Note: the PDK is modified. The flow below ran on ASAP7 with modified .lib files, in which the cells' delays, pin capacitances and power were randomly rescaled. The results are therefore not those of the original ASAP7. The other PDK files (.lef, .gds, wire RC) are unchanged.

===== config.mk =====
export PLATFORM = asap7
export DESIGN_NAME = escritor_rtc_flat
export DESIGN_NICKNAME = d
export VERILOG_FILES = /design/src/rtl/bloque_rtc_pkg.sv /design/src/rtl/escritor_rtc_if.sv /design/src/rtl/escritor_rtc_temporizador_fase.sv /design/src/rtl/escritor_rtc.sv /design/src/flat_wrapper.sv
export SDC_FILE = /design/constraint.sdc
export NUM_CORES = 1
export LEC_CHECK = 0
export BC_NLDM_LIB_FILES = /design/modified/asap7sc7p5t_AO_RVT_FF_nldm_211120.lib /design/modified/asap7sc7p5t_INVBUF_RVT_FF_nldm_220122.lib /design/modified/asap7sc7p5t_OA_RVT_FF_nldm_211120.lib /design/modified/asap7sc7p5t_SIMPLE_RVT_FF_nldm_211120.lib /design/modified/asap7sc7p5t_SEQ_RVT_FF_nldm_220123.lib
export BUFFER_PORTS_ARGS = -buffer_cell BUFx2_ASAP7_75t_R
export CAP_MARGIN = 20
export CORE_ASPECT_RATIO = 0.75
export CORE_UTILIZATION = 45
export CORNER = BC
export DETAILED_ROUTE_END_ITERATION = 16
export PLACE_DENSITY = 0.65
export SLEW_MARGIN = 0
export SYNTH_ARGS = -nofsm -noshare
export SYNTH_HDL_FRONTEND = slang
export SYNTH_SLANG_ARGS = --single-unit

===== constraint.sdc =====
# times in ps, capacitances in fF
create_clock -name reloj -period 390 [get_ports reloj]
set_input_delay 117 -clock reloj [delete_from_list [all_inputs] [get_ports reloj]]
set_output_delay 117 -clock reloj [all_outputs]
set_load 1 [all_outputs]

===== src/rtl/bloque_rtc_pkg.sv =====
// Shared definitions for the RTC register writer: register map, FSM states,
// pass counts and the latched time payload.
// Optional feature macro: ESCRITURA_FECHA_EN (adds day/month/year registers).
package bloque_rtc_pkg;

  localparam logic [7:0] ADDR_SEG    = 8'h21;
  localparam logic [7:0] ADDR_MIN    = 8'h22;
  localparam logic [7:0] ADDR_HORA   = 8'h23;
  localparam logic [7:0] ADDR_DIA    = 8'h24;
  localparam logic [7:0] ADDR_MES    = 8'h25;
  localparam logic [7:0] ADDR_ANIO   = 8'h26;
  localparam logic [7:0] ADDR_COMMIT = 8'hF1;
  localparam logic [7:0] DATA_COMMIT = 8'h00;

`ifdef ESCRITURA_FECHA_EN
  localparam int unsigned NUM_REGS = 7;
`else
  localparam int unsigned NUM_REGS = 4;
`endif
  // Each register takes an address pass followed by a data pass
  localparam int unsigned NUM_PASSES = 2 * NUM_REGS;
  localparam int unsigned PASS_W     = 4;
  localparam int unsigned IDX_W      = PASS_W - 1;
  localparam int unsigned CNT_W      = 4;

  typedef enum logic [2:0] {
    ST_IDLE,
    ST_SETUP,
    ST_STROBE,
    ST_HOLD,
    ST_GAP
  } estado_t;

  typedef struct packed {
    logic [7:0] seg;
    logic [7:0] min;
    logic [7:0] hora;
`ifdef ESCRITURA_FECHA_EN
    logic [7:0] dia;
    logic [7:0] mes;
    logic [7:0] anio;
`endif
  } tiempo_t;

  // Register address written by register slot idx; last slot is the commit
  function automatic logic [7:0] reg_addr(input logic [IDX_W-1:0] idx);
    case (idx)
      3'd0:    reg_addr = ADDR_SEG;
      3'd1:    reg_addr = ADDR_MIN;
      3'd2:    reg_addr = ADDR_HORA;
`ifdef ESCRITURA_FECHA_EN
      3'd3:    reg_addr = ADDR_DIA;
      3'd4:    reg_addr = ADDR_MES;
      3'd5:    reg_addr = ADDR_ANIO;
`endif
      default: reg_addr = ADDR_COMMIT;
    endcase
  endfunction

endpackage


===== src/rtl/escritor_rtc_if.sv =====
// Multiplexed RTC write bus: active-low strobes plus address/data lines.
interface escritor_rtc_if;
  logic       CS_n;
  logic       RD_n;
  logic       WR_n;
  logic       A_D;
  logic       AD_oe;
  logic [7:0] AD_out;

  modport master (output CS_n, RD_n, WR_n, A_D, AD_oe, AD_out);
  modport slave  (input  CS_n, RD_n, WR_n, A_D, AD_oe, AD_out);
endinterface


===== src/rtl/escritor_rtc_temporizador_fase.sv =====
// Loadable down-counter timing the STROBE and GAP phases.
module temporizador_fase
  import bloque_rtc_pkg::*;
(
  input  logic             reloj,
  input  logic             resetM,
  input  logic             load,
  input  logic [CNT_W-1:0] load_val,
  output logic             zero_c
);

  logic [CNT_W-1:0] cnt_q;

  // Load on request, otherwise count down and park at zero
  always_ff @(posedge reloj or negedge resetM) begin
    if (!resetM)              cnt_q <= '0;
    else if (load)            cnt_q <= load_val;
    else if (cnt_q != '0)     cnt_q <= cnt_q - CNT_W'(1);
  end

  assign zero_c = (cnt_q == '0);

endmodule


===== src/rtl/escritor_rtc.sv =====
// Writes the latched time (and optionally date) into an RTC over a
// multiplexed address/data bus, finishing with a commit write.
// Optional feature macro: ESCRITURA_FECHA_EN (adds IN_dia/IN_mes/IN_anio).
module escritor_rtc
  import bloque_rtc_pkg::*;
#(
  parameter int unsigned T_ACT = 4,
  parameter int unsigned T_GAP = 2
)(
  input  logic       reloj,
  input  logic       resetM,
  input  logic [7:0] IN_segh,
  input  logic [7:0] IN_minh,
  input  logic [7:0] IN_horah,
`ifdef ESCRITURA_FECHA_EN
  input  logic [7:0] IN_dia,
  input  logic [7:0] IN_mes,
  input  logic [7:0] IN_anio,
`endif
  input  logic       START,
  output logic       BUSY,
  output logic       DONE,
  escritor_rtc_if.master bus
);

  estado_t          state_q, state_n;
  logic [PASS_W-1:0] pass_q, pass_n;
  logic [IDX_W-1:0] idx_n;
  tiempo_t          dat_q;
  logic             cnt_load;
  logic [CNT_W-1:0] cnt_val;
  logic             cnt_zero_c;
  logic [7:0]       dato_c, val_c;
  logic             busy_n, done_n, cs_n_n, wr_n_n, a_d_n, ad_oe_n;
  logic [7:0]       ad_out_n;

  temporizador_fase u_temporizador (
    .reloj    (reloj),
    .resetM   (resetM),
    .load     (cnt_load),
    .load_val (cnt_val),
    .zero_c   (cnt_zero_c)
  );

  // Capture the payload only when a request is accepted
  always_ff @(posedge reloj or negedge resetM) begin
    if (!resetM) begin
      dat_q <= '0;
    end else if (state_q == ST_IDLE && START) begin
      dat_q.seg  <= IN_segh;
      dat_q.min  <= IN_minh;
      dat_q.hora <= IN_horah;
`ifdef ESCRITURA_FECHA_EN
      dat_q.dia  <= IN_dia;
      dat_q.mes  <= IN_mes;
      dat_q.anio <= IN_anio;
`endif
    end
  end

  // State, pass index and registered bus outputs
  always_ff @(posedge reloj or negedge resetM) begin
    if (!resetM) begin
      state_q    <= ST_IDLE;
      pass_q     <= '0;
      BUSY       <= 1'b0;
      DONE       <= 1'b0;
      bus.CS_n   <= 1'b1;
      bus.RD_n   <= 1'b1;
      bus.WR_n   <= 1'b1;
      bus.A_D    <= 1'b0;
      bus.AD_oe  <= 1'b0;
      bus.AD_out <= 8'h00;
    end else begin
      state_q    <= state_n;
      pass_q     <= pass_n;
      BUSY       <= busy_n;
      DONE       <= done_n;
      bus.CS_n   <= cs_n_n;
      bus.RD_n   <= 1'b1;
      bus.WR_n   <= wr_n_n;
      bus.A_D    <= a_d_n;
      bus.AD_oe  <= ad_oe_n;
      bus.AD_out <= ad_out_n;
    end
  end

  // Next state, then outputs decoded from the next state so they register cleanly
  always_comb begin
    state_n  = state_q;
    pass_n   = pass_q;
    cnt_load = 1'b0;
    cnt_val  = '0;
    done_n   = 1'b0;
    cs_n_n   = 1'b1;
    wr_n_n   = 1'b1;
    a_d_n    = 1'b0;
    ad_oe_n  = 1'b0;
    ad_out_n = 8'h00;

    case (state_q)
      ST_IDLE: begin
        if (START) begin
          state_n = ST_SETUP;
          pass_n  = '0;
        end
      end
      ST_SETUP: begin
        state_n  = ST_STROBE;
        cnt_load = 1'b1;
        cnt_val  = CNT_W'(T_ACT - 1);
      end
      ST_STROBE: begin
        if (cnt_zero_c) state_n = ST_HOLD;
      end
      ST_HOLD: begin
        state_n  = ST_GAP;
        cnt_load = 1'b1;
        cnt_val  = CNT_W'(T_GAP - 1);
      end
      ST_GAP: begin
        if (cnt_zero_c) begin
          if (pass_q == PASS_W'(NUM_PASSES - 1)) begin
            state_n = ST_IDLE;
            done_n  = 1'b1;
          end else begin
            state_n = ST_SETUP;
            pass_n  = PASS_W'(pass_q + PASS_W'(1));
          end
        end
      end
      default: state_n = ST_IDLE;
    endcase

    idx_n = pass_n[PASS_W-1:1];
    case (idx_n)
      3'd0:    dato_c = dat_q.seg;
      3'd1:    dato_c = dat_q.min;
      3'd2:    dato_c = dat_q.hora;
`ifdef ESCRITURA_FECHA_EN
      3'd3:    dato_c = dat_q.dia;
      3'd4:    dato_c = dat_q.mes;
      3'd5:    dato_c = dat_q.anio;
`endif
      default: dato_c = DATA_COMMIT;
    endcase
    val_c  = pass_n[0] ? dato_c : reg_addr(idx_n);
    busy_n = (state_n != ST_IDLE);

    case (state_n)
      ST_SETUP, ST_STROBE, ST_HOLD: begin
        cs_n_n   = 1'b0;
        wr_n_n   = (state_n != ST_STROBE);
        a_d_n    = pass_n[0];
        ad_oe_n  = 1'b1;
        ad_out_n = val_c;
      end
      ST_GAP:  a_d_n = pass_n[0];
      default: ;
    endcase
  end

endmodule

===== src/flat_wrapper.sv =====
// flat-port wrapper written by rule: the top's interface ports become plain ports
module escritor_rtc_flat import bloque_rtc_pkg::*;
#(
  parameter int unsigned T_ACT = 4,
  parameter int unsigned T_GAP = 2
)
  (reloj, resetM, IN_segh, IN_minh, IN_horah, START, BUSY, DONE, bus_CS_n, bus_RD_n, bus_WR_n, bus_A_D, bus_AD_oe, bus_AD_out);
  escritor_rtc_if bus_i ();
  input  logic reloj;
  input  logic resetM;
  input  logic [7:0] IN_segh;
  input  logic [7:0] IN_minh;
  input  logic [7:0] IN_horah;
  input  logic START;
  output logic BUSY;
  output logic DONE;
  output wire logic [$bits(bus_i.CS_n)-1:0] bus_CS_n;
  output wire logic [$bits(bus_i.RD_n)-1:0] bus_RD_n;
  output wire logic [$bits(bus_i.WR_n)-1:0] bus_WR_n;
  output wire logic [$bits(bus_i.A_D)-1:0] bus_A_D;
  output wire logic [$bits(bus_i.AD_oe)-1:0] bus_AD_oe;
  output wire logic [$bits(bus_i.AD_out)-1:0] bus_AD_out;
  assign bus_CS_n = bus_i.CS_n;
  assign bus_RD_n = bus_i.RD_n;
  assign bus_WR_n = bus_i.WR_n;
  assign bus_A_D = bus_i.A_D;
  assign bus_AD_oe = bus_i.AD_oe;
  assign bus_AD_out = bus_i.AD_out;
  escritor_rtc #(.T_ACT(T_ACT), .T_GAP(T_GAP)) u_core (.reloj(reloj), .resetM(resetM), .IN_segh(IN_segh), .IN_minh(IN_minh), .IN_horah(IN_horah), .START(START), .BUSY(BUSY), .DONE(DONE), .bus(bus_i));
endmodule

===== asap7_excerpts/config.mk =====
# Some lines of asap7/config.mk
# A value set with ?= is a default, which the design's own settings replace.
export DONT_USE_CELLS          = *x1p*_ASAP7* *xp*_ASAP7*
export DONT_USE_CELLS          += SDF* ICG*
export PLACE_DENSITY ?= 0.60
export MIN_ROUTING_LAYER       ?= M2
export MIN_CLK_ROUTING_LAYER   ?= M4
export MAX_ROUTING_LAYER       ?= M7

===== asap7_excerpts/tech.lef =====
# Some lines of asap7/lef/asap7_tech_1x_201209.lef
LAYER M1
  TYPE ROUTING ;
  DIRECTION VERTICAL ;
  PITCH 0.036 ;
  WIDTH 0.018 ;
END M1
LAYER M2
  TYPE ROUTING ;
  DIRECTION HORIZONTAL ;
  WIDTH 0.018 ;
  PITCH 0.045 0.036 ;
END M2
LAYER M3
  TYPE ROUTING ;
  DIRECTION VERTICAL ;
  PITCH 0.036 ;
  WIDTH 0.018 ;
END M3
LAYER M4
  TYPE ROUTING ;
  DIRECTION HORIZONTAL ;
  PITCH 0.048 ;
  WIDTH 0.024 ;
END M4
LAYER M5
  TYPE ROUTING ;
  DIRECTION VERTICAL ;
  PITCH 0.048 ;
  WIDTH 0.024 ;
END M5
LAYER M6
  TYPE ROUTING ;
  DIRECTION HORIZONTAL ;
  PITCH 0.064 ;
  WIDTH 0.032 ;
END M6
LAYER M7
  TYPE ROUTING ;
  DIRECTION VERTICAL ;
  PITCH 0.064 ;
  WIDTH 0.032 ;
  TYPE ROUTING ;
  DIRECTION VERTICAL ;
END M7
# Some lines of asap7/lef/asap7sc7p5t_28_R_1x_220121a.lef
SITE asap7sc7p5t
  CLASS CORE ;
  SIZE 0.054 BY 0.270 ;
END asap7sc7p5t

===== asap7_excerpts/setRC.tcl =====
# Some lines of asap7/setRC.tcl
# kohm/um and fF/um, for estimates until the routed wires are extracted.
set_layer_rc -layer M2 -resistance 4.62311E-02 -capacitance 1.84542E-01
set_layer_rc -layer M3 -resistance 3.63251E-02 -capacitance 1.53955E-01
set_layer_rc -layer M4 -resistance 2.03083E-02 -capacitance 1.89434E-01
set_layer_rc -layer M5 -resistance 1.93005E-02 -capacitance 1.71593E-01
set_layer_rc -layer M6 -resistance 1.18619E-02 -capacitance 1.76146E-01
set_layer_rc -layer M7 -resistance 1.25311E-02 -capacitance 1.47030E-01
set_wire_rc -signal -resistance 3.23151E-02 -capacitance 1.73323E-01
set_wire_rc -clock -resistance 5.13971E-02 -capacitance 1.44549E-01

===== asap7_excerpts/modified/cells.lib =====
/* modified .lib (not the original values) */
/* Excerpt of the modified library that the flow read. It holds, for a selection of cell families,
   the type with the most instances after synthesis of run 1. Some cells of the worst setup path
   after layout of run 1 are included. Delay tables are given for some arcs of that path, cut to the
   rows and columns near its slews and loads. Where several tables fit an arc's edges, the slowest
   sets its delay; tables that set no delay on this path are left out. Further tables are examples,
   with their first few index points only. Units and nominal conditions, the same in each file, are
   given once. Everything else is left out. */
/* /design/modified/asap7sc7p5t_AO_RVT_FF_nldm_211120.lib (modified) */
library (asap7sc7p5t_AO_RVT_FF_nldm_211120) {
  delay_model : table_lookup;
  capacitive_load_unit (1,ff);
  leakage_power_unit : "1pW";
  time_unit : "1ps";
  voltage_unit : "1V";
  input_threshold_pct_fall : 50;
  input_threshold_pct_rise : 50;
  nom_voltage : 0.77;
  output_threshold_pct_fall : 50;
  output_threshold_pct_rise : 50;
  slew_lower_threshold_pct_fall : 10;
  slew_lower_threshold_pct_rise : 10;
  slew_upper_threshold_pct_fall : 90;
  slew_upper_threshold_pct_rise : 90;
  lu_table_template (delay_template_7x7_x1) {
    variable_1 : input_net_transition;
    variable_2 : total_output_net_capacitance;
  }
  power_lut_template (power_template_7x7_x1) {
    variable_1 : input_transition_time;
    variable_2 : total_output_net_capacitance;
  }
  cell (AO21x1_ASAP7_75t_R) {
    area : 0.08748;
    leakage_power () {
      value : 72.9934;
    }
    pin (Y) {
      direction : output;
      function : "(A1 * A2) + (B)";
      max_capacitance : 46.08;
      internal_power () {
        related_pin : "B";
        when : "(!A1 * !A2)";
        rise_power (power_template_7x7_x1) {
          index_1 ("5, 10, 20");
          index_2 ("0.72, 1.44, 2.88");
          values ( \
            "0.0697553, 0.0730369, 0.0758828", \
            "0.0664059, 0.0691062, 0.0720518", \
            "0.0644448, 0.0668926, 0.0700034" \
          );
        }
      }
    }
    pin (A1) {
      direction : input;
      capacitance : 0.607608;
      rise_capacitance : 0.607608;
      fall_capacitance : 0.599365;
    }
    pin (A2) {
      direction : input;
      capacitance : 0.62149;
      rise_capacitance : 0.62149;
      fall_capacitance : 0.621321;
    }
    pin (B) {
      direction : input;
      capacitance : 0.621774;
      rise_capacitance : 0.614282;
      fall_capacitance : 0.621774;
    }
  }
  cell (AO221x1_ASAP7_75t_R) {
    area : 0.1458;
    pin (Y) {
      direction : output;
      function : "(A1 * A2) + (B1 * B2) + (C)";
      max_capacitance : 46.08;
      timing () {
        related_pin : "B1";
        timing_sense : positive_unate;
        timing_type : combinational;
        when : "(A1 * !A2 * B2 * !C)";
        cell_fall (delay_template_7x7_x1) {
          index_1 ("5, 10, 20, 40");
          index_2 ("1.44, 2.88, 5.76");
          values ( \
            "33.9679, 40.6826, 52.3187", \
            "35.9102, 42.6154, 54.279", \
            "40.3153, 47.0211, 58.5768", \
            "47.4929, 54.4263, 66.2124" \
          );
        }
      }
    }
    pin (A1) {
      direction : input;
      capacitance : 0.51391;
      rise_capacitance : 0.506542;
      fall_capacitance : 0.51391;
    }
    pin (A2) {
      direction : input;
      capacitance : 0.480408;
      rise_capacitance : 0.477621;
      fall_capacitance : 0.480408;
    }
    pin (B1) {
      direction : input;
      capacitance : 0.559026;
      rise_capacitance : 0.559013;
      fall_capacitance : 0.559026;
    }
    pin (B2) {
      direction : input;
      capacitance : 0.526834;
      rise_capacitance : 0.526834;
      fall_capacitance : 0.521861;
    }
    pin (C) {
      direction : input;
      capacitance : 0.523724;
      rise_capacitance : 0.516154;
      fall_capacitance : 0.523724;
    }
  }
}
/* /design/modified/asap7sc7p5t_INVBUF_RVT_FF_nldm_220122.lib (modified) */
library (asap7sc7p5t_INVBUF_RVT_FF_nldm_211120) {
  lu_table_template (delay_template_7x7_x1) {
    variable_1 : input_net_transition;
    variable_2 : total_output_net_capacitance;
  }
  cell (BUFx2_ASAP7_75t_R) {
    area : 0.0729;
    leakage_power () {
      value : 84.3692;
    }
    pin (Y) {
      direction : output;
      function : "A";
      max_capacitance : 92.16;
    }
    pin (A) {
      direction : input;
      capacitance : 0.663598;
      rise_capacitance : 0.663598;
      fall_capacitance : 0.663212;
    }
  }
  cell (BUFx3_ASAP7_75t_R) {
    area : 0.08748;
    pin (Y) {
      direction : output;
      function : "A";
      max_capacitance : 92.16;
      timing () {
        related_pin : "A";
        timing_sense : positive_unate;
        timing_type : combinational;
        cell_fall (delay_template_7x7_x1) {
          index_1 ("20, 40, 80");
          index_2 ("2.88, 5.76, 11.52");
          values ( \
            "32.3423, 37.093, 45.5147", \
            "40.5886, 45.55, 54.1375", \
            "52.1474, 57.3912, 66.1801" \
          );
        }
      }
    }
    pin (A) {
      direction : input;
      capacitance : 0.79754;
      rise_capacitance : 0.797371;
      fall_capacitance : 0.79754;
    }
  }
  cell (INVx1_ASAP7_75t_R) {
    area : 0.04374;
    leakage_power () {
      value : 18.9174;
    }
    pin (Y) {
      direction : output;
      function : "!A";
      max_capacitance : 46.08;
    }
    pin (A) {
      direction : input;
      capacitance : 0.758925;
      rise_capacitance : 0.758883;
      fall_capacitance : 0.758925;
    }
  }
  cell (INVx2_ASAP7_75t_R) {
    area : 0.05832;
    pin (Y) {
      direction : output;
      function : "!A";
      max_capacitance : 92.16;
      timing () {
        related_pin : "A";
        timing_sense : negative_unate;
        timing_type : combinational;
        cell_rise (delay_template_7x7_x1) {
          index_1 ("20, 40");
          index_2 ("1.44, 2.88");
          values ( \
            "9.16743, 12.5018", \
            "12.1856, 16.5957" \
          );
        }
      }
    }
    pin (A) {
      direction : input;
      capacitance : 1.4657;
      rise_capacitance : 1.46463;
      fall_capacitance : 1.4657;
    }
  }
}
/* /design/modified/asap7sc7p5t_OA_RVT_FF_nldm_211120.lib (modified) */
library (asap7sc7p5t_OA_RVT_FF_nldm_211120) {
  lu_table_template (delay_template_7x7_x1) {
    variable_1 : input_net_transition;
    variable_2 : total_output_net_capacitance;
  }
  cell (OA211x2_ASAP7_75t_R) {
    area : 0.11664;
    pin (Y) {
      direction : output;
      function : "(A1 * B * C) + (A2 * B * C)";
      max_capacitance : 92.16;
      timing () {
        related_pin : "B";
        timing_sense : positive_unate;
        timing_type : combinational;
        when : "(A1 * A2 * C)";
        cell_fall (delay_template_7x7_x1) {
          index_1 ("10, 20");
          index_2 ("1.44, 2.88");
          values ( \
            "29.8699, 33.0331", \
            "33.3104, 36.4781" \
          );
        }
      }
    }
    pin (A1) {
      direction : input;
      capacitance : 0.611518;
      rise_capacitance : 0.606402;
      fall_capacitance : 0.611518;
    }
    pin (A2) {
      direction : input;
      capacitance : 0.644573;
      rise_capacitance : 0.644176;
      fall_capacitance : 0.644573;
    }
    pin (B) {
      direction : input;
      capacitance : 0.493829;
      rise_capacitance : 0.493829;
      fall_capacitance : 0.486229;
    }
    pin (C) {
      direction : input;
      capacitance : 0.505405;
      rise_capacitance : 0.505405;
      fall_capacitance : 0.49623;
    }
  }
  cell (OA21x2_ASAP7_75t_R) {
    area : 0.10206;
    leakage_power () {
      value : 69.8519;
    }
    pin (Y) {
      direction : output;
      function : "(A1 * B) + (A2 * B)";
      max_capacitance : 92.16;
    }
    pin (A1) {
      direction : input;
      capacitance : 0.698743;
      rise_capacitance : 0.689436;
      fall_capacitance : 0.698743;
    }
    pin (A2) {
      direction : input;
      capacitance : 0.732794;
      rise_capacitance : 0.732794;
      fall_capacitance : 0.732716;
    }
    pin (B) {
      direction : input;
      capacitance : 0.719043;
      rise_capacitance : 0.719043;
      fall_capacitance : 0.711055;
    }
  }
}
/* /design/modified/asap7sc7p5t_SIMPLE_RVT_FF_nldm_211120.lib (modified) */
library (asap7sc7p5t_SIMPLE_RVT_FF_nldm_250407) {
  lu_table_template (delay_template_7x7) {
    variable_1 : input_net_transition;
    variable_2 : total_output_net_capacitance;
  }
  power_lut_template (power_template_7x7) {
    variable_1 : input_transition_time;
    variable_2 : total_output_net_capacitance;
  }
  cell (AND2x2_ASAP7_75t_R) {
    area : 0.08748;
    cell_leakage_power : 96.8729;
    leakage_power () {
      value : 96.8729;
    }
    pin (Y) {
      direction : output;
      function : "(A * B)";
      max_capacitance : 92.16;
    }
    pin (A) {
      direction : input;
      capacitance : 0.610769;
      rise_capacitance : 0.610769;
      fall_capacitance : 0.598575;
    }
    pin (B) {
      direction : input;
      capacitance : 0.623172;
      rise_capacitance : 0.62223;
      fall_capacitance : 0.623172;
    }
  }
  cell (AND4x2_ASAP7_75t_R) {
    area : 0.11664;
    pin (Y) {
      direction : output;
      function : "(A * B * C * D)";
      max_capacitance : 92.16;
      timing () {
        related_pin : "D";
        timing_sense : positive_unate;
        timing_type : combinational;
        cell_fall (delay_template_7x7) {
          index_1 ("20, 40, 80");
          index_2 ("1.44, 2.88, 5.76");
          values ( \
            "32.8874, 36.7048, 43.3368", \
            "41.6881, 45.6708, 52.3829", \
            "53.6863, 57.9872, 64.9658" \
          );
        }
      }
    }
    pin (A) {
      direction : input;
      capacitance : 0.709396;
      rise_capacitance : 0.708229;
      fall_capacitance : 0.709396;
    }
    pin (B) {
      direction : input;
      capacitance : 0.662733;
      rise_capacitance : 0.662733;
      fall_capacitance : 0.650933;
    }
    pin (C) {
      direction : input;
      capacitance : 0.660276;
      rise_capacitance : 0.660276;
      fall_capacitance : 0.648094;
    }
    pin (D) {
      direction : input;
      capacitance : 0.679426;
      rise_capacitance : 0.679426;
      fall_capacitance : 0.666221;
    }
  }
  cell (NAND2x1_ASAP7_75t_R) {
    area : 0.08748;
    cell_leakage_power : 60.6089;
    leakage_power () {
      value : 60.6089;
    }
    pin (Y) {
      direction : output;
      function : "(!A) + (!B)";
      max_capacitance : 46.08;
      timing () {
        related_pin : "A";
        timing_sense : negative_unate;
        timing_type : combinational;
        cell_rise (delay_template_7x7) {
          index_1 ("5, 10, 20");
          index_2 ("0.72, 1.44, 2.88");
          values ( \
            "8.22024, 10.3426, 14.4683", \
            "9.95762, 12.0927, 16.2464", \
            "13.032, 15.5724, 19.8898" \
          );
        }
      }
    }
    pin (A) {
      direction : input;
      capacitance : 1.30557;
      rise_capacitance : 1.30557;
      fall_capacitance : 1.26483;
    }
    pin (B) {
      direction : input;
      capacitance : 1.30747;
      rise_capacitance : 1.30552;
      fall_capacitance : 1.30747;
    }
  }
  cell (NOR2x1_ASAP7_75t_R) {
    area : 0.08748;
    cell_leakage_power : 27.5237;
    leakage_power () {
      value : 27.5237;
    }
    pin (Y) {
      direction : output;
      function : "(!A * !B)";
      max_capacitance : 46.08;
      timing () {
        related_pin : "A";
        timing_sense : negative_unate;
        timing_type : combinational;
        cell_rise (delay_template_7x7) {
          index_1 ("5, 10");
          index_2 ("0.72, 1.44, 2.88");
          values ( \
            "8.9924, 11.496, 16.3928", \
            "10.6076, 13.1912, 18.1125" \
          );
        }
      }
      internal_power () {
        related_pin : "B";
        rise_power (power_template_7x7) {
          index_1 ("5, 10");
          index_2 ("0.72, 1.44");
          values ( \
            "0.413772, 0.423334", \
            "0.40314, 0.41107" \
          );
        }
      }
    }
    pin (A) {
      direction : input;
      capacitance : 1.23107;
      rise_capacitance : 1.18961;
      fall_capacitance : 1.23107;
    }
    pin (B) {
      direction : input;
      capacitance : 1.24773;
      rise_capacitance : 1.24773;
      fall_capacitance : 1.24552;
    }
  }
  cell (OR3x1_ASAP7_75t_R) {
    area : 0.08748;
    cell_leakage_power : 48.7805;
    leakage_power () {
      value : 48.7805;
    }
    pin (Y) {
      direction : output;
      function : "(A) + (B) + (C)";
      max_capacitance : 46.08;
      timing () {
        related_pin : "A";
        timing_sense : positive_unate;
        timing_type : combinational;
        cell_rise (delay_template_7x7) {
          index_1 ("5, 10");
          index_2 ("0.72, 1.44");
          values ( \
            "9.3864, 11.3421", \
            "10.7087, 12.6669" \
          );
        }
      }
    }
    pin (A) {
      direction : input;
      capacitance : 0.594862;
      rise_capacitance : 0.594862;
      fall_capacitance : 0.593745;
    }
    pin (B) {
      direction : input;
      capacitance : 0.558;
      rise_capacitance : 0.547329;
      fall_capacitance : 0.558;
    }
    pin (C) {
      direction : input;
      capacitance : 0.588104;
      rise_capacitance : 0.576178;
      fall_capacitance : 0.588104;
    }
  }
  cell (TIEHIx1_ASAP7_75t_R) {
    area : 0.04374;
    cell_leakage_power : 0.882143;
    leakage_power () {
      value : 0.882143;
    }
    pin (H) {
      direction : output;
      function : "1";
    }
  }
  cell (XOR2x2_ASAP7_75t_R) {
    area : 0.16038;
    cell_leakage_power : 124.599;
    leakage_power () {
      value : 124.599;
    }
    pin (Y) {
      direction : output;
      function : "(A * !B) + (!A * B)";
      max_capacitance : 92.16;
      timing () {
        related_pin : "A";
        timing_sense : non_unate;
        timing_type : combinational;
        cell_rise (delay_template_7x7) {
          index_1 ("5, 10");
          index_2 ("1.44, 2.88, 5.76");
          values ( \
            "22.7668, 25.3148, 29.6522", \
            "24.2129, 26.765, 31.1016" \
          );
        }
      }
    }
    pin (A) {
      direction : input;
      capacitance : 0.816577;
      rise_capacitance : 0.75335;
      fall_capacitance : 0.816577;
    }
    pin (B) {
      direction : input;
      capacitance : 0.887027;
      rise_capacitance : 0.887027;
      fall_capacitance : 0.881664;
    }
  }
}
/* /design/modified/asap7sc7p5t_SEQ_RVT_FF_nldm_220123.lib (modified) */
library (asap7sc7p5t_SEQ_RVT_FF_nldm_220123) {
  lu_table_template (delay_template_7x7) {
    variable_1 : input_net_transition;
    variable_2 : total_output_net_capacitance;
  }
  power_lut_template (passive_power_template_7x1) {
    variable_1 : input_transition_time;
  }
  cell (DFFASRHQNx1_ASAP7_75t_R) {
    area : 0.37908;
    leakage_power () {
      value : 120.123;
    }
    pin (QN) {
      direction : output;
      function : "IQN";
      max_capacitance : 46.08;
      timing () {
        related_pin : "CLK";
        timing_sense : non_unate;
        timing_type : rising_edge;
        cell_fall (delay_template_7x7) {
          index_1 ("40, 80");
          index_2 ("1.44, 2.88, 5.76");
          values ( \
            "76.8055, 86.7216, 101.854", \
            "85.4534, 95.3751, 110.501" \
          );
        }
      }
    }
    pin (CLK) {
      direction : input;
      capacitance : 0.49812;
      rise_capacitance : 0.49812;
      fall_capacitance : 0.497928;
      internal_power () {
        when : "(!D * !RESETN * !SETN * !QN)";
        rise_power (passive_power_template_7x1) {
          index_1 ("5, 10");
          values ( \
            "0.317775, 0.313177" \
          );
        }
      }
    }
    pin (D) {
      direction : input;
      capacitance : 0.617195;
      rise_capacitance : 0.617195;
      fall_capacitance : 0.614306;
    }
    pin (RESETN) {
      direction : input;
      capacitance : 0.79488;
      rise_capacitance : 0.79488;
      fall_capacitance : 0.7923;
    }
    pin (SETN) {
      direction : input;
      capacitance : 1.15282;
      rise_capacitance : 1.15049;
      fall_capacitance : 1.15282;
    }
    ff (IQN,IQNN) {
      clear : "!SETN";
      clocked_on : "CLK";
      next_state : "!D";
      preset : "!RESETN";
    }
  }
}

The following results are with the modified .lib, not the original.
# ---- After elaboration in Yosys (flattened, before gate mapping)
# Cells that the tools add are included.
dict set report word_totals {
  reg_bits 49
  latch_bits 0
  ram_bits 0
  rom_bits 0
  inputBits 27
  output_inout_bits 15
  mem_count 0
}
dict set report op_classes {
  n_addsub 2
  multipliers 0
  n_div 0
  order_cmp 0
  n_eq_ne 12
  shift 0
  muxes 24
  bitwise_logic 0
  reduce_logical 10
}
# op n
set op_table {}
lappend op_table {{8-bit case mux with 3 select lines} 2}
lappend op_table {{4-bit 2-to-1 mux} 5}
lappend op_table {{8-bit 2-to-1 mux} 2}
lappend op_table {{3-bit by 2-bit == test with 1-bit output, second input constant} 5}
lappend op_table {{3-bit case mux with 5 select lines} 1}
lappend op_table {{3-bit by 1-bit == test with 1-bit output, second input constant} 3}
lappend op_table {{1-bit 2-to-1 mux} 9}
lappend op_table {{3-bit 2-to-1 mux} 3}
lappend op_table {{4-bit case mux with 2 select lines} 1}
lappend op_table {{3-bit == test, second input constant} 2}
lappend op_table {{3-bit zero test} 2}
lappend op_table {{4-bit by 1-bit adder with 4-bit output, second input constant} 1}
lappend op_table {{4-bit by 3-bit == test with 1-bit output, second input constant} 1}
lappend op_table {{4-bit zero test} 1}
lappend op_table {{2-bit case mux with 2 select lines} 1}
lappend op_table {{4-bit nonzero test} 1}
lappend op_table {{4-bit OR reduction} 1}
lappend op_table {{4-bit by 1-bit subtractor with 4-bit output, second input constant} 1}
lappend op_table {{3-bit by 2-bit != test with 1-bit output, second input constant} 1}
lappend op_table {{3-bit nonzero test} 1}
lappend op_table {{3-bit OR reduction} 1}
lappend op_table {{2-bit nonzero test} 1}
lappend op_table {{2-bit OR reduction} 1}
lappend op_table {{1-bit logical AND} 1}

# ---- Depth between registers and ports, before layout
# Gate-level depths: netlist of run 1.
dict set report logic_depth {
  ltp_word 8
  ltp_mapped 9
  depth_no_buf 7
}

# ---- Modules after synthesis
# A second synthesis of run 1 with hierarchy kept.
dict set report hier_totals {
  cells_unflattened 253
  area_unflattened_um2 36.800
}
# mod n_inst cells_per_inst area_per_inst_um2
set modules_own_cells {}
lappend modules_own_cells {escritor_rtc 1 231 33.651}
lappend modules_own_cells {temporizador_fase 1 22 3.149}

# ---- Least setup slack after synthesis of run 1
# No wires, ideal clock.
dict set report synth_path {
  path_type {register to register}
  from {reg u_core.u_temporizador.cnt_q[1]}
  to {reg, netlist name u_core.bus.AD_out[4]}
  t_arrival_ps 405.9
  required_time_ps 366.0
  slack_ps -39.9
  stages_incl_launch_ff 9
  path_buffers 2
  synth_period_minus_slack_ps 429.9
  path_cell_list {DFFASRHQNx1 AND4x1 BUFx6f AND3x4 AO221x1 BUFx6f AND3x4 AND3x1 AO221x2}
}
dict set report synth_via {
  elab_chain_len 7
}
# item line_no
set synth_lines {}
lappend synth_lines {{start, declared} escritor_rtc_temporizador_fase.sv:12} ;# logic [CNT_W-1:0] cnt_q;
lappend synth_lines {{start signal, assigned} escritor_rtc_temporizador_fase.sv:17} ;# else if (load) cnt_q <= load_val;
lappend synth_lines {{start signal, assigned} escritor_rtc_temporizador_fase.sv:18} ;# else if (cnt_q != '0) cnt_q <= cnt_q - CNT_W'(1);
lappend synth_lines {{4-bit zero test (*)} escritor_rtc_temporizador_fase.sv:21} ;# assign zero_c = (cnt_q == '0);
lappend synth_lines {{4-bit 2-to-1 mux} escritor_rtc.sv:122} ;# if (cnt_zero_c) begin
lappend synth_lines {{4-bit case mux with 2 select lines} escritor_rtc.sv:101} ;# case (state_q)
lappend synth_lines {{3-bit by 2-bit == test with 1-bit output (tied with other cells)} {bloque_rtc_pkg.sv:47, escritor_rtc.sv:136}}
lappend synth_lines {{8-bit case mux with 3 select lines (on tied branches)} {bloque_rtc_pkg.sv:47, escritor_rtc.sv:136}}
lappend synth_lines {{8-bit 2-to-1 mux} escritor_rtc.sv:147} ;# val_c = pass_n[0] ? dato_c : reg_addr(idx_n);
lappend synth_lines {{8-bit 2-to-1 mux (*)} escritor_rtc.sv:150} ;# case (state_n)
lappend synth_lines {{net u_core.ad_out_n[4]} escritor_rtc.sv:35} ;# logic [7:0] ad_out_n;
# Mark *: on every way through the listed nets, which the timed path passes. The rest lies on a longest branch.
# A chain may end at the register's enable or synchronous reset.

# ---- Worst setup path in the final report of run 1
dict set report layout_path {
  from {reg u_core.u_temporizador.cnt_q[1]}
  to {reg, netlist name u_core.bus.AD_out[6]}
}
# item line_no
set layout_rtl {}
lappend layout_rtl {{4-bit zero test} escritor_rtc_temporizador_fase.sv:21}
lappend layout_rtl {{4-bit 2-to-1 mux} escritor_rtc.sv:122}
lappend layout_rtl {{4-bit case mux with 2 select lines} escritor_rtc.sv:101}
lappend layout_rtl {{net u_core.pass_n[0]} escritor_rtc.sv:27} ;# logic [PASS_W-1:0] pass_q, pass_n;
lappend layout_rtl {{8-bit 2-to-1 mux} escritor_rtc.sv:147}
lappend layout_rtl {{8-bit 2-to-1 mux} escritor_rtc.sv:150}
lappend layout_rtl {{net u_core.ad_out_n[6]} escritor_rtc.sv:35}
# The timed path passes the listed nets, and every way through them passes these cells.

# ---- Cells and area after synthesis of run 1, for the excerpt's cell types
# cell_type n total_area_um2
set synth_cells_by_type {}
lappend synth_cells_by_type {DFFASRHQNx1 49 18.575}
lappend synth_cells_by_type {INVx1 33 1.443}
lappend synth_cells_by_type {AO21x1 25 2.187}
lappend synth_cells_by_type {NOR2x1 24 2.100}
lappend synth_cells_by_type {OA21x2 13 1.327}
lappend synth_cells_by_type {AND2x2 12 1.050}
lappend synth_cells_by_type {NAND2x1 11 0.962}
lappend synth_cells_by_type {OR3x1 9 0.787}
lappend synth_cells_by_type {BUFx2 7 0.510}
lappend synth_cells_by_type {OA211x2 5 0.583}
lappend synth_cells_by_type {BUFx3 3 0.262}
lappend synth_cells_by_type {AO221x1 2 0.292}
lappend synth_cells_by_type {XOR2x2 1 0.160}
lappend synth_cells_by_type {INVx2 1 0.058}
lappend synth_cells_by_type {TIEHIx1 1 0.044}
lappend synth_cells_by_type {{other types (17)} 40 5.001}
lappend synth_cells_by_type {total 236 35.342}

# ---- Cell delays on the worst setup path of the routed design of run 1
# Extracted parasitics: loads include the wires, and delays are computed at the effective capacitance, not at the whole load.
dict set report layout_path_start {
  path_type {register to register}
  launch_clock_arrival_ps 76.8
}
# cell_type pins edge_in_out wire_delay_in_ps in_slew_ps load_cap_fF arc_delay_ps t_out_ps
set layout_arcs {}
lappend layout_arcs {DFFASRHQNx1 {CLK to QN} {rise to fall} 0.0 51.0 2.00 82.9 159.7}
lappend layout_arcs {AND4x2 {D to Y} {fall to fall} 0.3 35.6 3.16 44.1 204.1}
lappend layout_arcs {BUFx3 {A to Y} {fall to fall} 0.5 20.8 3.35 33.2 237.8}
lappend layout_arcs {OA211x2 {B to Y} {fall to fall} 0.5 16.7 0.74 30.6 268.9}
lappend layout_arcs {AO221x1 {B1 to Y} {fall to fall} 0.1 10.3 2.55 41.1 310.1}
lappend layout_arcs {INVx2 {A to Y} {fall to rise} 0.2 29.7 2.03 12.2 322.4}
lappend layout_arcs {AND3x4 {A to Y} {rise to rise} 0.1 14.7 3.19 38.4 360.9}
lappend layout_arcs {AND3x1 {C to Y} {rise to rise} 0.4 19.5 1.69 39.2 400.5}
lappend layout_arcs {AO221x2 {A2 to Y} {rise to rise} 0.2 27.4 0.69 41.8 442.5}
dict set report layout_capture {
  t_arrival_ps 442.5
  required_time_ps 448.7
  slack_ps 6.1
}

The following results are with the modified .lib, not the original.
==> results.md, run 1 <==
* Req. time, crit path at ~450 ps
* R2r setup slk at a little over 6 ps
* Yosys warnings at 1
* Routing usage on M4 at around 2.7%
* Mapped cell area at about 35 sq um
* Distinct cells, synth at 32
* WP data arrival at around 440 ps
* Drt drc at 0
* CP Class: reg2reg
* Buffers on Ports at 40
* Crit-path max cell delay at around 83 ps
* Maximum fanout along the worst path at 3
* M2 usage at roughly 17%
* Comb pwr share at around 49%
* Finished Layout Cells at 403
* Post-route ant nets at 0
* # setup viols final at 0
* Status: finished clean
* Core footprint at approximately 77 sq um
* # clock sinks at between 40 and 50
* Clock share of power at 10.6%
* Pin count of the biggest net entering global routing at 26
* Wire length of the first global-routing pass at between 1000 and 1500 microns
* Share of post-route cells with drive strength above 1 at about a third
* M2 WL at approximately 270 microns
* Via count at 2401
* Initial Util at 45.8%
* Unrepaired setup endpoints after global routing: yes
* Total power at approximately 0.81 mW
* Die W at approximately 12 microns
* Switch share at about two fifths
* PD cells at between 15000 and 20000 nW/um^2
* HPWL Detailed at around 500 microns
* Vias in the first global route at about 2200
* Syn avg cell area at about 0.15 sq um
* DR WL/cell at 1.59 microns
* Setup Skew at 7.17 ps
* Register bit count reported by yosys at 49
* Layout fillers at ~440
* Clock Latency Late Sink at slightly below 80 ps
* F_max at ~2600 MHz
* Pleak at 16.9 nW
* Hold WC Path Type: in2async
* Setup TNS at 0 ps
* Critical path endpoint category: flip-flop
* Relative slew slack at between 50% and 60%
* Total Nets Final at between 300 and 400
* Commonest non-fill, non-tap cell in the layout: TIEHIx1
* Global Route M3 Usage at between 10% and 20%
* H-tree Lvls at 2
* Flop pwr share at between 40% and 50%
* Post-synthesis async set-or-reset flop share at 100%
* WL M3 at 278 microns
* Peak VDD IR at approximately 0.0054 V
* Max Cap Violations at 0
* CP startpoint kind: flip-flop
* ANT cells at 0
* CTS clk-pin slew, worst paths at 51 ps
* WL M4 at 64 microns
* I/O pin cnt at 42
* GP Congestion at 0.561
* Worst-Margin Slew at between 150 and 200 ps
* CTS tree: done
* Fin crit period at about 380 ps
* Most frequent cells in the layout: TIEHIx1 (50), DFFASRHQNx1 (49), BUFx2 (46), INVx1 (33)
* Root Buffer Master: BUFx2
* Predominant post-synthesis flop cell: DFFASRHQNx1
* Post-synthesis sequential area ratio at 52.6%
* Clock tree buffer depth at 2
* CP max-delay cell: DFFASRHQNx1
* Area delta synth->final at 24.8%
* NetSw at ~0.33 mW
* Via density at between 5 and 6
* Crit share post-route at a little over nine tenths
* Die Height at 9.68 microns
* Final WL at 640 microns
* All-Layer GR Usage at between 6 and 7%
* Hold Vio Cnt, Final at 0
* Row count at 28
* First-pass DRT Iterations at 3
* Critical Path Start: u_core.u_temporizador.cnt_q[1]$_DFFE_PN0P_
* R2R Path Start: u_core.u_temporizador.cnt_q[1]$_DFFE_PN0P_
* Die footprint at 118 sq um
* Pins Over Slew Limit at 0
* Int Pwr at 0.473 mW
* Cell count after synthesis at ~240
* Global route total overflow at 0
* Initial drt markers at 70
* GRT Max-Usage Layer: M2
* # placed instances at about 390
* Crit-path cells: AND4x2, BUFx3, OA211x2, AO221x1, INVx2, AND3x4, AND3x1, AO221x2
* Cts bufs inserted at 5
[what timing repair did]
| item | CTS | global route |
|---|---|---|
| hold endpoints to repair | 0 | 0 |
| setup buffers | 2 | 2 |
| setup endpoints to repair | 7 | 7 |
| pin swaps | 1 | 1 |
| hold buffers | 0 | 0 |
| resized for setup | 1 | 0 |
| cloned | 0 | 0 |
[flip-flops by register name, indices dropped and copies added (netlist names), 3 cells and up]
signal,count
u_core.dat_q,24
u_core.state_q,3
u_core.pass_q,4
u_core.bus.AD_out,8
u_core.u_temporizador.cnt_q,4
[worst paths after layout]
check | to | cells past startpoint
hold reg to reg | u_core.bus.AD_out[2]$_DFF_PN0_ | 2
setup reg to reg | u_core.bus.AD_out[6]$_DFF_PN0_ | 8
setup / recovery | u_core.bus.AD_out[6]$_DFF_PN0_ | 8
max in group asynchronous | u_core.bus.AD_out[3]$_DFF_PN0_ | 2
hold / removal | u_core.bus.AD_oe$_DFF_PN0_ | 1
min in group reloj | u_core.dat_q[14]$_DFFE_PN0P_ | 2
[power groups by stage]
| stage | combinational [mW] | clock, mW | sequential, mW |
|---|---|---|---|
| 6_report | 0.393 | 0.0857 | 0.329 |
| 5_1_grt | 0.413 | 0.0917 | 0.334 |
| 4_1_cts | 0.386 | 0.0873 | 0.331 |
| 3_5_place_dp | 0.382 | 0 | 0.335 |
| 3_3_place_gp | 0.378 | 0 | 0.335 |
| 2_1_floorplan | 0.313 | 0 | 0.328 |
[through the flow]
step	instance area [sq um]	worst slack, ps	utilization [%]	hold WS [ps]
global route	44.1	-3.45	57.1	42.4
CTS	43.9	2.48	56.9	47.2
detailed placement	43.1	-13.7	55.9	69.1
floorplan	37.5	-34.1	-	64.1
finish	44.1	6.12	57.1	45.2
global placement	43.1	-8.68	55.9	67.6
[final cells by class]
| type | instances | area, sq um | area share (%) |
|---|---|---|---|
| inverter | 34 | 1.50 | 3.41 |
| sequential | 49 | 18.6 | 42.1 |
| clock buffer | 7 | 0.612 | 1.39 |
| tap | 56 | 1.63 | 3.70 |
| multi-input combinational | 140 | 14.2 | 32.2 |
| timing repair buffer | 67 | 5.39 | 12.2 |
| tie | 50 | 2.19 | 4.96 |
[critical path, delay by kind of cell, from the launching register on]
kind                   cells  cell delay (ps)
AOI/OAI and AO/OA          3              114
buffers and inverters      2               45
DFF                        1               83
and+or+nand+nor            3              122
[cells by family after synthesis]
group                     share of synthesized area [%]
and+or+nand+nor                                    20.7
DFF                                                52.6
AOI/OAI and AO/OA                                  18.9
xor gates and xnor gates                          0.454
buffers and inverters                              7.26
other                                             0.124
[synth_stat cells (all sizes together) (6+ instances only)]
cell type	instances	share of area, %
OA21	13	3.8
OR2	6	1.5
NOR2	24	5.9
INV	34	4.2
DFFASRHQN	49	53
AO21	25	6.2
OR3	9	2.2
AOI21	6	2.0
BUF	12	3.0
AND2	12	3.0
NAND2	11	2.7
[per-layer routing]
metal | up-vias | part of all wire (%)
M7 | - | 0
M3 | 139 | 43
M5 | 2 | 4.1
M1 | 948 | -
M2 | 1283 | 42
M4 | 29 | 10
M6 | 0 | 0
No activity file was read; power rests on OpenSTA's default activity.
==> run 2, diff against run 1 <==
--- a/config.mk
+++ b/config.mk
@@ -9,10 +9,10 @@
 export BUFFER_PORTS_ARGS = -buffer_cell BUFx2_ASAP7_75t_R
 export CAP_MARGIN = 20
 export CORE_ASPECT_RATIO = 0.75
-export CORE_UTILIZATION = 45
+export CORE_UTILIZATION = 51
 export CORNER = BC
 export DETAILED_ROUTE_END_ITERATION = 16
-export PLACE_DENSITY = 0.65
+export PLACE_DENSITY = 0.77
 export SLEW_MARGIN = 0
 export SYNTH_ARGS = -nofsm -noshare
 export SYNTH_HDL_FRONTEND = slang
The following results are with the modified .lib, not the original.
==> run 2 against run 1 <==
Largest cell class unchanged. Non-clock buffer count decreased by 2. Via count decreased by 1.3%. Total power is 1.0% lower. Register-to-register slack worse by 5 ps. Critical endpoint is now u_core.bus.AD_out[7]$_DFF_PN0_. Critical path type unchanged.
==> results.md, run 2 (synthesis gave the netlist of run 1 again) <==
* Status: finished clean
* Cts bufs inserted at 5 (unchanged)
* GRT Max-Usage Layer: M2
* Final WL at 613 microns (-4.2%)
* Die footprint at 107 sq um (-9.6%)
* Routing usage on M4 at 2.58% (-0.076 points)
* HPWL Detailed at 483 microns (-3.3%)
* Relative slew slack at 47.8% (-4.7 points)
* Hold Vio Cnt, Final at 0 (unchanged)
* PD cells at 18300 nW/um^2 (-0.14%)
* WL M3 at 277 microns (-0.36%)
* Pins Over Slew Limit at 0 (unchanged)
* Commonest non-fill, non-tap cell in the layout: TIEHIx1
* Pin count of the biggest net entering global routing at 30 (+15%)
* Most frequent cells in the layout: TIEHIx1 (50), DFFASRHQNx1 (49), BUFx2 (48), INVx1 (33), AO21x1 (25)
* Global route total overflow at 0 (unchanged)
* Clock Latency Late Sink at 77 ps (about the same)
* All-Layer GR Usage at 7.22% (+0.31 points)
* Fin crit period at 389 ps (+5.27 ps)
* Total power at 0.799 mW (-1.0%)
* Wire length of the first global-routing pass at 998 microns (-3.7%)
* Unrepaired setup endpoints after global routing: yes
* ANT cells at 0 (unchanged)
* CTS tree: done
* Number of flip-flops in the largest register at 24 (unchanged)
* CP startpoint kind: flip-flop
* Worst-Margin Slew at 167 ps (+15.1 ps)
* Post-placement cell area at 43.0 sq um (-0.20%)
* Fin Hold WS at 48.1 ps (+2.88 ps)
* Req. time, crit path at 448 ps (about the same)
* Row count at 26 (-7.1%)
* CP Class: reg2reg
* Largest Register: u_core.dat_q
* Critical path endpoint category: flip-flop
* F_max at 2570 MHz (-1.4%)
* Vias in the first global route at 2192 (-2.0%)
* I/O pin cnt at 42 (unchanged)
* # clock sinks at 49 (unchanged)
* Maximum fanout along the worst path at 7 (+4)
* Area delta synth->final at 23.7%
* WL M4 at 59 microns (-7.8%)
* Drt drc at 0 (unchanged)
* Hold buffers post-CTS at 0 (unchanged)
* Clock tree buffer depth at 2 (unchanged)
* GP Congestion at 0.552 (-1.6%)
* Hold WC Path Type: in2reg
* Crit share post-route at 99.8% (+1.4 points)
* Via count at 2370 (-1.3%)
* Global Route M3 Usage at 12.4% (+0.13 points)
* Post-route cell area at 43.7 sq um (-0.86%)
* Die Height at 9.21 microns (-4.8%)
* Total Nets Final at 372 (-0.53%)
* Buffers on Ports at 40 (unchanged)
* WP data arrival at 447 ps (+4 ps)
* Max Cap Violations at 0 (unchanged)
* Core footprint at 67.1 sq um (-13%)
* Finished Layout Cells at 398 (-1.2%)
* Share of post-route cells with drive strength above 1 at 34.4% (-0.19 points)
* # setup viols final at 0 (unchanged)
* Setup Skew at 6.03 ps (-1.14 ps)
* Die W at 11.6 microns (-5.1%)
* Via density at 5.95 (about the same)
* # placed instances at 389 (-0.77%)
* Initial drt markers at 84 (+20%)
* DR WL/cell at 1.54 microns (-3.0%)
* M2 WL at 249 microns (-7.8%)
* First-pass DRT Iterations at 3 (unchanged)
* M2 usage at 18.1% (+1.5 points)
* Largest regs: u_core.dat_q x24, u_core.bus.AD_out x8
* Initial Util at 52.7% (+6.9 points)
* Post-route ant nets at 0 (unchanged)
* CTS clk-pin slew, worst paths at 52 ps (about the same)
* Final Util at 65.1% (+8.0 points)
* Pleak at 16.5 nW (-2.3%)
* Root Buffer Master: BUFx2
* Peak VDD IR at 0.00476 V (-11%)
* H-tree Lvls at 2 (unchanged)
## run 2: cell types whose count changed in the layout (fill, tap and decap cells not counted)
| cell | delta |
|---|---|
| BUFx8 | -1 |
| BUFx3 | -1 |
| BUFx2 | +2 |
| BUFx6f | -1 |
## run 2: path summary, 6_finish.rpt
check	from	endpoint	slack, ps	cells past startpoint
worst max register to register	u_core.u_temporizador.cnt_q[3]$_DFFE_PN0P_	u_core.bus.AD_out[7]$_DFF_PN0_	0.8	6
max in group asynchronous	resetM	u_core.pass_q[1]$_DFF_PN0_	228	2
worst min register to register	u_core.dat_q[2]$_DFFE_PN0P_	u_core.bus.AD_out[2]$_DFF_PN0_	67	2
worst min-delay path	IN_minh[6]	u_core.dat_q[14]$_DFFE_PN0P_	48	2
min in group asynchronous	resetM	u_core.BUSY$_DFF_PN0_	54	1
worst max-delay path	u_core.u_temporizador.cnt_q[3]$_DFFE_PN0P_	u_core.bus.AD_out[7]$_DFF_PN0_	0.8	6
## run 2: through the flow
step / worst slack [ps] / setup TNS (ps)
6_report: 0.845 / 0
3_3_place_gp: -8.26 / -40.2
4_1_cts: 0.240 / 0
3_5_place_dp: -15.1 / -70.5
5_1_grt: -4.56 / -12.7
2_1_floorplan: -34.1 / -116
## run 2: area by class of cell
type,instances,area (sq um)
Multi-Input combinational cell,140,14.2
Timing Repair Buffer,65,5.16
Tie cell,50,2.19
Fill cell,373,23.4
Clock buffer,8,0.583
Tap cell,52,1.52
Sequential cell,49,18.6
Inverter,34,1.50
## run 2: power breakdown
group	internal, mW	switching [mW]
Clock	0.0250	0.0559
Sequential	0.269	0.0607
Combinational	0.173	0.216
## run 2: repair_timing
item / CTS / global route
setup buffers: 1 / 0
pin swaps: 1 / 2
resized for setup: 1 / 0
endpoints found under the setup margin: 8 / 3
## run 2: critical path: stages (launching register included)
cell and delay (ps):
DFFASRHQNx1 82, AND4x2 74, AND3x4 45, AO221x1 43, AND3x4 43, AND3x1 39, AO221x2 43
## run 2: routing by layer
| layer | vias up | share of wire [%] |
|---|---|---|
| M1 | 945 | - |
| M2 | 1262 | 41 |
| M3 | 136 | 45 |
| M4 | 27 | 9.6 |
| M5 | 0 | 4.4 |
| M6 | 0 | 0 |
| M7 | - | 0 |
==> run 3, diff against run 2 <==
--- a/config.mk
+++ b/config.mk
@@ -9,10 +9,9 @@
 export BUFFER_PORTS_ARGS = -buffer_cell BUFx2_ASAP7_75t_R
 export CAP_MARGIN = 20
 export CORE_ASPECT_RATIO = 0.75
-export CORE_UTILIZATION = 51
+export CORE_UTILIZATION = 40
 export CORNER = BC
 export DETAILED_ROUTE_END_ITERATION = 16
-export PLACE_DENSITY = 0.77
 export SLEW_MARGIN = 0
 export SYNTH_ARGS = -nofsm -noshare
 export SYNTH_HDL_FRONTEND = slang
The following results are with the modified .lib, not the original.
==> run 3 against run 2 <==
Sequential cell count did not move. Clock skew is 1.7 ps lower. Critical path depth is the same. Sequential power barely moved. Core utilization is 14 points lower. Fmax rose by 2.5%.
==> results.md, run 3 (synthesis gave the netlist of run 1 again) <==
* Worst-Margin Slew at 175 ps (+7.36 ps)
* Initial Util at 41.8% (-11 points)
* Drt drc at 0 (unchanged)
* ANT cells at 0 (unchanged)
* WP data arrival at 439 ps (-8 ps)
* Global route total overflow at 0 (unchanged)
* Die W at 12.9 microns (+11%)
* Crit-path cells: AND4x2, AND3x4, AO221x1, AND3x4, AND3x1, AO221x2
* Status: finished clean
* M2 usage at 17.3% (-0.82 points)
* Die footprint at 130 sq um (+22%)
* Largest Register: u_core.dat_q
* Total Nets Final at 366 (-1.6%)
* DR WL/cell at 1.60 microns (+3.9%)
* CTS tree: done
* Most used cell along the critical path: AND3x4
* Setup Skew at 4.30 ps (-1.74 ps)
* Buffers on Ports at 40 (unchanged)
* Hold buffers post-CTS at 0 (unchanged)
* Cts bufs inserted at 5 (unchanged)
* Crit share post-route at 97.4% (-2.4 points)
* Pleak at 15.9 nW (-3.9%)
* Number of flip-flops in the largest register at 24 (unchanged)
* Clock Latency Late Sink at 79 ps (+2 ps)
* Unrepaired setup endpoints after global routing: no
* Pins Over Slew Limit at 0 (unchanged)
* Post-Place Worst Slack at -9.77 ps (+5.31 ps)
* Fin crit period at 380 ps (-9.36 ps)
* CP startpoint kind: flip-flop
* Final WL at 637 microns (+3.9%)
* CP max-delay cell: DFFASRHQNx1
* Routing usage on M4 at 2.77% (+0.19 points)
* First-pass DRT Iterations at 4 (+1)
* Pin count of the biggest net entering global routing at 30 (unchanged)
* Area delta synth->final at 22.9%
* Crit path max-delay family: simple AND/OR/NAND/NOR gates
* Postcts setup bufs at 0 (-1)
* H-tree Lvls at 2 (unchanged)
* Global Route M3 Usage at 9.91% (-2.5 points)
* Hold WC Path Type: in2reg
* Wire length of the first global-routing pass at 1050 microns (+5.2%)
* GP Congestion at 0.551 (-0.22%)
* Crit-path max cell delay at 81 ps (about the same)
* Final WS setup at 10.2 ps (+9.36 ps)
* Core footprint at 84.6 sq um (+26%)
* Initial drt markers at 91 (+8.3%)
* # setup viols final at 0 (unchanged)
* Commonest non-fill, non-tap cell in the layout: TIEHIx1
* Post-route cell area at 43.4 sq um (-0.60%)
* I/O pin cnt at 42 (unchanged)
* Relative slew slack at 45.5% (-2.3 points)
* Via count at 2356 (-0.59%)
* Maximum fanout along the worst path at 5 (-2)
* # clock sinks at 49 (unchanged)
* CP Class: reg2reg
* F_max at 2630 MHz (+2.5%)
* Req. time, crit path at 449 ps (+2 ps)
* HPWL Detailed at 488 microns (+1.2%)
* Largest regs: u_core.dat_q x24, u_core.bus.AD_out x8
* Most frequent cells in the layout: TIEHIx1 (50), DFFASRHQNx1 (49), BUFx2 (43), INVx1 (33), AO21x1 (25)
* Clock tree buffer depth at 2 (unchanged)
* Setup TNS at 0 ps (unchanged)
* Hold Vio Cnt, Final at 0 (unchanged)
* Post-placement cell area at 42.7 sq um (-0.75%)
* CTS clk-pin slew, worst paths at 32 ps (-20 ps)
* Max Cap Violations at 0 (unchanged)
* Via density at 5.92 (-0.59%)
* Root Buffer Master: BUFx4
* Critical path endpoint category: flip-flop
* R2r setup slk at 10 ps (+9 ps)
* All-Layer GR Usage at 6.46% (-0.76 points)
* Row count at 29 (+12%)
* WP buf/inv at 0 (unchanged)
* Post-route ant nets at 0 (unchanged)
* PD cells at 18400 nW/um^2 (+0.71%)
* Die Height at 10.1 microns (+10%)
* Peak VDD IR at 0.00547 V (+15%)
* Vias in the first global route at 2164 (-1.3%)
* Final Util at 51.4% (-14 points)
* Share of post-route cells with drive strength above 1 at 33.2% (-1.2 points)
* GRT Max-Usage Layer: M2
* Fin Hold WS at 51.1 ps (+3.06 ps)
[run 3: final cells by class]
type / count / area, sq um
fillers: 471 / 41.1
flip-flops and latches: 49 / 18.6
multi-input cells: 140 / 14.2
repair buffers: 59 / 4.58
tie cells: 50 / 2.19
well taps: 58 / 1.69
inverters: 34 / 1.50
clock buffers: 8 / 0.729
[run 3: final timing paths]
kind	from	to	cells past startpoint
worst min-delay path	IN_minh[7]	u_core.dat_q[15]$_DFFE_PN0P_	2
worst max register to register	u_core.u_temporizador.cnt_q[3]$_DFFE_PN0P_	u_core.bus.AD_out[6]$_DFF_PN0_	6
max in group asynchronous	resetM	u_core.pass_q[3]$_DFF_PN0_	2
worst min register to register	u_core.dat_q[3]$_DFFE_PN0P_	u_core.bus.AD_out[3]$_DFF_PN0_	2
min in group asynchronous	resetM	u_core.bus.AD_oe$_DFF_PN0_	1
worst max-delay path	u_core.u_temporizador.cnt_q[3]$_DFFE_PN0P_	u_core.bus.AD_out[6]$_DFF_PN0_	6
[run 3: power breakdown]
part	leakage (nW)	total (mW)	internal (mW)	switching (mW)
clock	0.496	0.0937	0.0372	0.0565
combinational	11.9	0.376	0.165	0.211
sequential	3.45	0.330	0.268	0.0617
[run 3: worst reg2reg max path, stage delays in order (launching register included)]
cell         delay (ps)
DFFASRHQNx1          81
AND4x2               67
AND3x4               45
AO221x1              43
AND3x4               44
AND3x1               39
AO221x2              42
[run 3: routing by layer]
| metal | wire length (microns) | vias to the layer above |
|---|---|---|
| M7 | 0 | - |
| M6 | 0 | 0 |
| M5 | 24 | 0 |
| M4 | 60 | 24 |
| M3 | 255 | 122 |
| M2 | 297 | 1277 |
| M1 | - | 933 |
[run 3: timing repair]
item / in CTS / in global routing
pin swaps: 0 / 2
setup endpoints to repair: 3 / 5
hold endpoints to repair: 0 / 0
gates resized for setup: 1 / 0
[run 3: stage by stage]
step	total power, mW	std cells
2_1_floorplan	0.641	285
3_3_place_gp	0.712	390
3_5_place_dp	0.712	390
4_1_cts	0.806	398
5_1_grt	0.837	398
6_report	0.800	398
